===== config.mk =====
export PLATFORM = ihp-sg13g2
export DESIGN_NAME = clk_div_multi
export DESIGN_NICKNAME = d
export VERILOG_FILES = /design/src/rtl/clk_div_pkg.sv /design/src/rtl/clk_div_chan.sv /design/src/rtl/clk_div_multi.sv
export SDC_FILE = /design/constraint.sdc
export NUM_CORES = 1
export LEC_CHECK = 0
export ABC_CLOCK_PERIOD_IN_PS = 4980
export BUFFER_PORTS_ARGS = -buffer_cell sg13g2_buf_2
export CAP_MARGIN = 20
export CORE_AREA = 24 24 193 196
export DETAILED_ROUTE_END_ITERATION = 10
export DIE_AREA = 0 0 217 220
export PLACE_DENSITY = 0.73
export SLEW_MARGIN = 20
export SYNTH_ARGS = -nofsm -noshare
export SYNTH_HDL_FRONTEND = slang
export SYNTH_HIERARCHICAL = 1
export SYNTH_SLANG_ARGS = --single-unit

===== constraint.sdc =====
create_clock -name clk -period 4.98 [get_ports clk]
set_input_delay 0.249 -clock clk [delete_from_list [all_inputs] [get_ports clk]]
set_output_delay 0.249 -clock clk [all_outputs]
set_load 0.005 [all_outputs]

===== src/rtl/clk_div_pkg.sv =====
// rtl/clk_div_pkg.sv - shared constants and helpers for the multi-channel clock divider
package clk_div_pkg;

  localparam int CNT_W_DEF = 8;

  // Phase at which every period starts and div_tick fires.
  localparam int PHASE_START = 0;

  // Channel index width, never narrower than one bit.
  function automatic int ch_w(input int n);
    return (n > 1) ? $clog2(n) : 1;
  endfunction

endpackage


===== src/rtl/clk_div_chan.sv =====
// rtl/clk_div_chan.sv - one divider channel: phase counter, active/pending divisors, registered outputs
module clk_div_chan
  import clk_div_pkg::*;
#(
  parameter int CNT_W   = CNT_W_DEF,
  parameter int RST_DIV = 0
) (
  input  logic             clk,
  input  logic             reset,
  input  logic             wr,
  input  logic [CNT_W-1:0] wr_div,
  input  logic             sync,
  output logic             pend,
  output logic             div_out,
  output logic             div_tick,
  output logic             active
);

  localparam logic [CNT_W-1:0] RST_D  = CNT_W'(RST_DIV);
  localparam logic             RST_ON = (RST_DIV != 0);
  localparam logic [CNT_W-1:0] PH0    = CNT_W'(PHASE_START);

  logic [CNT_W-1:0] act_div, pend_div, cnt;
  logic [CNT_W-1:0] nxt_div, nxt_cnt;
  logic [CNT_W:0]   nxt_half;
  logic             running, wrap, apply;

  // Outputs are registered from the next-state values so they show the phase cnt will hold.
  always_comb begin
    running  = (act_div != '0);
    wrap     = running && (cnt == act_div - 1'b1);
    apply    = pend && (!running || wrap || sync);
    nxt_div  = apply ? pend_div : act_div;
    if (nxt_div == '0)
      nxt_cnt = PH0;
    else if (wrap || apply || (sync && running))
      nxt_cnt = PH0;
    else
      nxt_cnt = cnt + 1'b1;
    nxt_half = ({1'b0, nxt_div} + 1'b1) >> 1;
  end

  always_ff @(posedge clk or posedge reset) begin
    if (reset) begin
      act_div  <= RST_D;
      pend_div <= '0;
      pend     <= 1'b0;
      cnt      <= PH0;
      div_out  <= RST_ON;
      div_tick <= RST_ON;
      active   <= RST_ON;
    end else begin
      act_div  <= nxt_div;
      cnt      <= nxt_cnt;
      if (wr) begin
        pend     <= 1'b1;
        pend_div <= wr_div;
      end else if (apply) begin
        pend <= 1'b0;
      end
      div_tick <= (nxt_div != '0) && (nxt_cnt == PH0);
      div_out  <= (nxt_div != '0) && ({1'b0, nxt_cnt} < nxt_half);
      active   <= (nxt_div != '0);
    end
  end

endmodule


===== src/rtl/clk_div_multi.sv =====
// rtl/clk_div_multi.sv - multi-channel programmable divider top: cfg decode, ready mux, sync fan-out
module clk_div_multi
  import clk_div_pkg::*;
#(
  parameter int NUM_CH  = 4,
  parameter int CNT_W   = CNT_W_DEF,
  parameter int RST_DIV = 0
) (
  input  logic                       clk,
  input  logic                       reset,
  input  logic                       cfg_valid,
  output logic                       cfg_ready,
  input  logic [ch_w(NUM_CH)-1:0]    cfg_ch,
  input  logic [CNT_W-1:0]           cfg_div,
  input  logic                       sync,
  output logic [NUM_CH-1:0]          div_out,
  output logic [NUM_CH-1:0]          div_tick,
  output logic [NUM_CH-1:0]          ch_active
);

  localparam int CH_W = ch_w(NUM_CH);

  logic [NUM_CH-1:0] pend;

  // Out-of-range indices keep the default ready and match no channel, so the write is dropped.
  always_comb begin
    cfg_ready = 1'b1;
    for (int i = 0; i < NUM_CH; i++)
      if (cfg_ch == CH_W'(i)) cfg_ready = ~pend[i];
  end

  for (genvar g = 0; g < NUM_CH; g++) begin : g_ch
    logic wr;
    assign wr = cfg_valid && (cfg_ch == CH_W'(g)) && !pend[g];

    clk_div_chan #(
      .CNT_W   (CNT_W),
      .RST_DIV (RST_DIV)
    ) u_chan (
      .clk      (clk),
      .reset    (reset),
      .wr       (wr),
      .wr_div   (cfg_div),
      .sync     (sync),
      .pend     (pend[g]),
      .div_out  (div_out[g]),
      .div_tick (div_tick[g]),
      .active   (ch_active[g])
    );
  end

endmodule


# Word level (Yosys, flattened, before mapping)
# Cells that the tools add are included.
[word_totals]
ff_bits = 112
output_inout_bits = 13
word_cells = 152
[classes]
n_addsub = 12
order_cmp = 4
eq_ne = 7
mux = 24
bitwise = 4
reduce_logical = 73
[op_table]
columns = ["cell", "n"]
rows = [
  ["$mux 8", 12],
  ["$logic_not 8->1", 8],
  ["$reduce_bool 8->1", 8],
  ["$add 8x1->9 const B", 4],
  ["$add 8x1->8 const B", 4],
  ["$eq 8x8->1", 4],
  ["$lt 8x8->1", 4],
  ["$sub 8x1->8 const B", 4],
  ["$logic_and 1x1->1", 28],
  ["$logic_or 1x1->1", 16],
  ["$mux 1", 12],
  ["$logic_not 1->1", 8],
  ["$reduce_bool 2->1", 4],
  ["$eq 2x2->1 const B", 2],
  ["$not 1->1", 4],
  ["$eq 2x1->1 const B", 1],
  ["$logic_not 2->1", 1],
]

# Logic depth before layout (Yosys ltp)
[depth]
word_depth = 12
ltp_mapped = 13
mapped_depth_nobuf = 10

# By module
# Netlist, hierarchy kept.
[modules_own_cells]
columns = ["mod", "n_inst", "cells_each", "area_per_inst_um2"]
rows = [
  ["clk_div_chan", 4, 242, 3621.4],
  ["clk_div_multi", 1, 9, 101.6],
]

# Worst setup path before layout
# OpenSTA, ideal clock, no wires.
[synth_timing]
path_type = "register to register"
start = "register g_ch[0].u_chan.act_div[0]"
end = "register g_ch[0].u_chan.div_out"
setup_time_ps = 138
arrival_time_ps = 1723
t_required_ps = 4842
slack_ps = 3119
path_stages_with_launch = 13
path_buffers = 2
cell_sequence = "dfrbpq_1 > buf_8 > or3_1 > nor4_1 > a221oi_1 > or4_1 > a221oi_1 > buf_4 > mux2_1 > nand4_1 > a221oi_1 > nand2_1 > a221oi_1"
[synth_between]
elab_chain_cells = 12
word_cells_on_any_way = 19
cone_classes = "add/sub (2); order compare (1); eq/ne (1); mux (3); reduce/logical (12)"
[synth_rtl]
columns = ["element", "line_no", "text"]
rows = [
  ["start, declared", "clk_div_chan.sv:23", "logic [CNT_W-1:0] act_div, pend_div, cnt;"],
  ["start signal, assigned", "clk_div_chan.sv:53", "act_div <= nxt_div;"],
  ["branches (longest 11 deep; another with $add 8x1->9)", "--", ""],
  ["$logic_and 1x1->1 *", "clk_div_chan.sv:62", "div_out <= (nxt_div != '0) && ({1'b0, nxt_cnt} < nxt_half);"],
  ["end signal, assigned", "clk_div_chan.sv:62", ""],
  ["end, declared", "clk_div_chan.sv:14", "output logic div_out,"],
]
# Mark *: on every way between the ends.
# A chain may end at the register's enable or synchronous reset.

# Final worst setup path
# Ends and elaborated chain as after synthesis.

==> results.py <==
metrics = {
    "run": {
        "cap_violations": 0,
    },
    "global_routing": {
        "grt_pass1_wl_mm": 44.94,
        "grt-ovfl-total": 0,
        "grt_max_degree": 17,
        "grt_usage_pct": 7.792,
        "antenna_found_initial": 0,
        "grt_pass1_vias": 7052,
    },
    "die": {
        "core_area_sq_um": 28100,
        "row_count": 44,
        "die_w_um": 217,
        "nWellTaps": 0,
        "die_y_um": 220,
        "io_pins": 27,
        "start_util_pct": 51.91,
        "die-area_sq_um": 47740,
    },
    "drt": {
        "drtIter0Drc": 410,
        "avgRoutedWirePerCell_um": 26.85,
        "routed_via_density": 6.936,
        "drt.antenna.violating_nets": 0,
        "vias": 7165,
        "wl_mm": 27.74,
        "drt_first_pass_iters": 5,
        "drc_errors": 0,
    },
    "cells_and_area": {
        "stdcell_count": 1033,
        "final_util_pct": 55.00,
        "fin_nets": 1049,
        "layout_common_cells": "dfrbpq_1, nor2_1, nand2_1",
        "insertedDiodeCount": 0,
        "area_delta_synth_final_pct": 5.958,
        "fillCellCount": 1599,
        "final_common_cell": "dfrbpq_1",
        "drive_above_1_share_pct": 4.550,
    },
    "clock_network": {
        "postCtsSetupRepairBufs": 0,
        "ctsHoldBuffers": 0,
        "clock_path_buffers": 2,
        "numCtsBuffers": 17,
        "cts_resized": 0,
        "cts_tree": "done",
        "clock-sinks": 112,
        "clk_pin_slew_ps": 30,
        "insertion_delay_ps": 300,
        "root_buffer": "buf_8",
        "htree_levels": 4,
    },
    "timing": {
        "fin_skew_ps": 5.047,
        "setup_slack_ps": 2280,
        "drv_fanout": 1,
        "min_period_ps": 2700,
        "rsz0062_at_grt": "false",
        "period_share_pct": 54.22,
        "setup_viol": 0,
        "fin_setup_tns_ps": 0,
        "worstMarginPinSlew_ps": 492.8,
        "fmax_mhz": 370.4,
        "relSlewSlack_pct": 80.35,
        "final_hold_viol_count": 0,
        "slew_viol_final": 0,
    },
    "place": {
        "port_buffers": 26,
        "place_congestion": 0.4813,
        "hpwl_mm": 21.30,
        "pre_cts_ws_ps": 2414,
        "place_inst": 1016,
    },
    "logic_synthesis": {
        "synthXorXnorAreaFrac_pct": 5.572,
        "synth_compound_area_share_pct": 13.63,
        "synthCells": 977,
        "synth_top_area_cell": "dfrbpq_1",
        "ys_seq_area_share_pct": 37.61,
        "yosys.cell_types.count": 31,
        "synth_area_leaders": "dfrbpq_1, mux2_1, nor2_1, nand2_1, a21oi_1",
        "synth_top_area_share_pct": 37.61,
        "muxShareOfSynthArea_pct": 8.719,
        "synth-simple-area-share_pct": 28.67,
        "syn-cell-area_sq_um": 14590,
        "postSynthAreaPerCell_sq_um": 14.93,
        "synth_comb_area_leader": "simple AND/OR/NAND/NOR gates",
        "synth_nets": 991,
        "synth_ff_type": "dfrbpq_1",
        "yosysWarnings": 7,
        "ys_seq_elements": 112,
    },
    "critical_path": {
        "crit_type": "flip-flop to flip-flop",
        "required_ps": 5140,
        "r2r_start": "g_ch[0].u_chan/act_div[0]",
        "start_kind": "flip-flop",
        "crit_arrival_ps": 2860,
        "crit_path_start": "g_ch[0].u_chan/act_div[0]",
        "cp_max_fo": 7,
        "r2r_slack_ps": 2280,
        "worstSetupEndpointType": "flip-flop",
    },
    "status": {
        "failed_checks": "max-fanout violations",
        "status": "complete, but fails checks",
    },
    "min_path": {
        "hold_class": "primary input to flip-flop",
        "worstHoldStart": "cfg_div[2]",
    },
    "pwr": {
        "ir_drop_mv": 4.061,
        "p_leak_uw": 0.8582,
        "powerDensity_nw_per_um2": 277.7,
        "total_power_uw": 4293,
    },
}
[per-layer routing]
metal | wire length, um | vias up | share of wire [%] | track usage [%]
Metal2 | 14840 | 3283 | 53 | 19.91
Metal3 | 11990 | 217 | 43 | 12.05
Metal5 | 12 | - | 0.043 | 0
Metal4 | 898 | 4 | 3.2 | 0.1390
Metal1 | - | 3661 | - | -
[stage by stage]
stage	area [sq um]	hold slack, ps
final	15460	160.7
after global routing	15460	152.3
after CTS	15460	145.0
after detailed placement	14710	261.2
after global placement	14710	256.7
after floorplan	14590	287.9
[power by group]
part	internal, uW	switching, uW
clock network	481	257
logic	747	913
registers	1640	255
[synth_stat cells (12+ instances only)]
| cell | number |
|---|---|
| nand3_1 | 20 |
| and2_1 | 44 |
| or4_1 | 16 |
| dfrbpq_1 | 112 |
| o21ai_1 | 52 |
| xnor2_1 | 40 |
| a221oi_1 | 28 |
| a21oi_1 | 64 |
| inv_1 | 58 |
| xor2_1 | 16 |
| nor4_1 | 32 |
| mux2_1 | 68 |
| a22oi_1 | 16 |
| nand2_1 | 81 |
| nor2_1 | 88 |
| nand2b_1 | 17 |
| nor2b_1 | 28 |
| nand3b_1 | 12 |
| and3_1 | 24 |
| buf_2 | 12 |
| buf_1 | 16 |
| or2_1 | 20 |
| a21o_1 | 28 |
| nand4_1 | 16 |
| nor3_1 | 32 |
[worst paths after layout]
kind | to | depth (start not counted)
worst max-delay path | g_ch[0].u_chan/div_out | 12
worst min-delay path | g_ch[0].u_chan/pend_div[2] | 3
worst max register to register | g_ch[0].u_chan/div_out | 12
worst min register to register | g_ch[2].u_chan/cnt[0] | 1
max in group asynchronous | g_ch[0].u_chan/cnt[2] | 4
min in group asynchronous | g_ch[2].u_chan/pend_div[1] | 2
[sequential cells by signal, indices dropped and copies added, names as in the netlist]
name and flops:
g_ch.u_chan/act_div 32, g_ch.u_chan/active 4, g_ch.u_chan/div_out 4, g_ch.u_chan/pend_div 32, g_ch.u_chan/pend 4, g_ch.u_chan/cnt 32
g_ch.u_chan/div_tick 4
[cells by family after synthesis]
family / after synthesis
compound gates: 188
mux: 69
flops: 112
xor+xnor: 56
buf+inv: 102
simple gates: 450
[worst max-delay path: stages, from the launching register on]
cell and delay, ps:
dfrbpq_1 220, buf_1 140, or3_1 200, nor4_1 170
a221oi_1 90, or4_1 260, a221oi_1 460, buf_1 250
mux2_1 140, nand4_1 120, a221oi_1 260, nand2_1 100
a221oi_1 150
[layout make-up]
class	instances	area, sq um	share of cell area [%]
timing repair buffer	83	649.6	4.202
sequential	112	5487	35.50
multi-input combinational	763	8256	53.41
inverter	58	315.7	2.042
clock buffer	17	749.3	4.848
No activity file was read; power rests on OpenSTA's default activity.
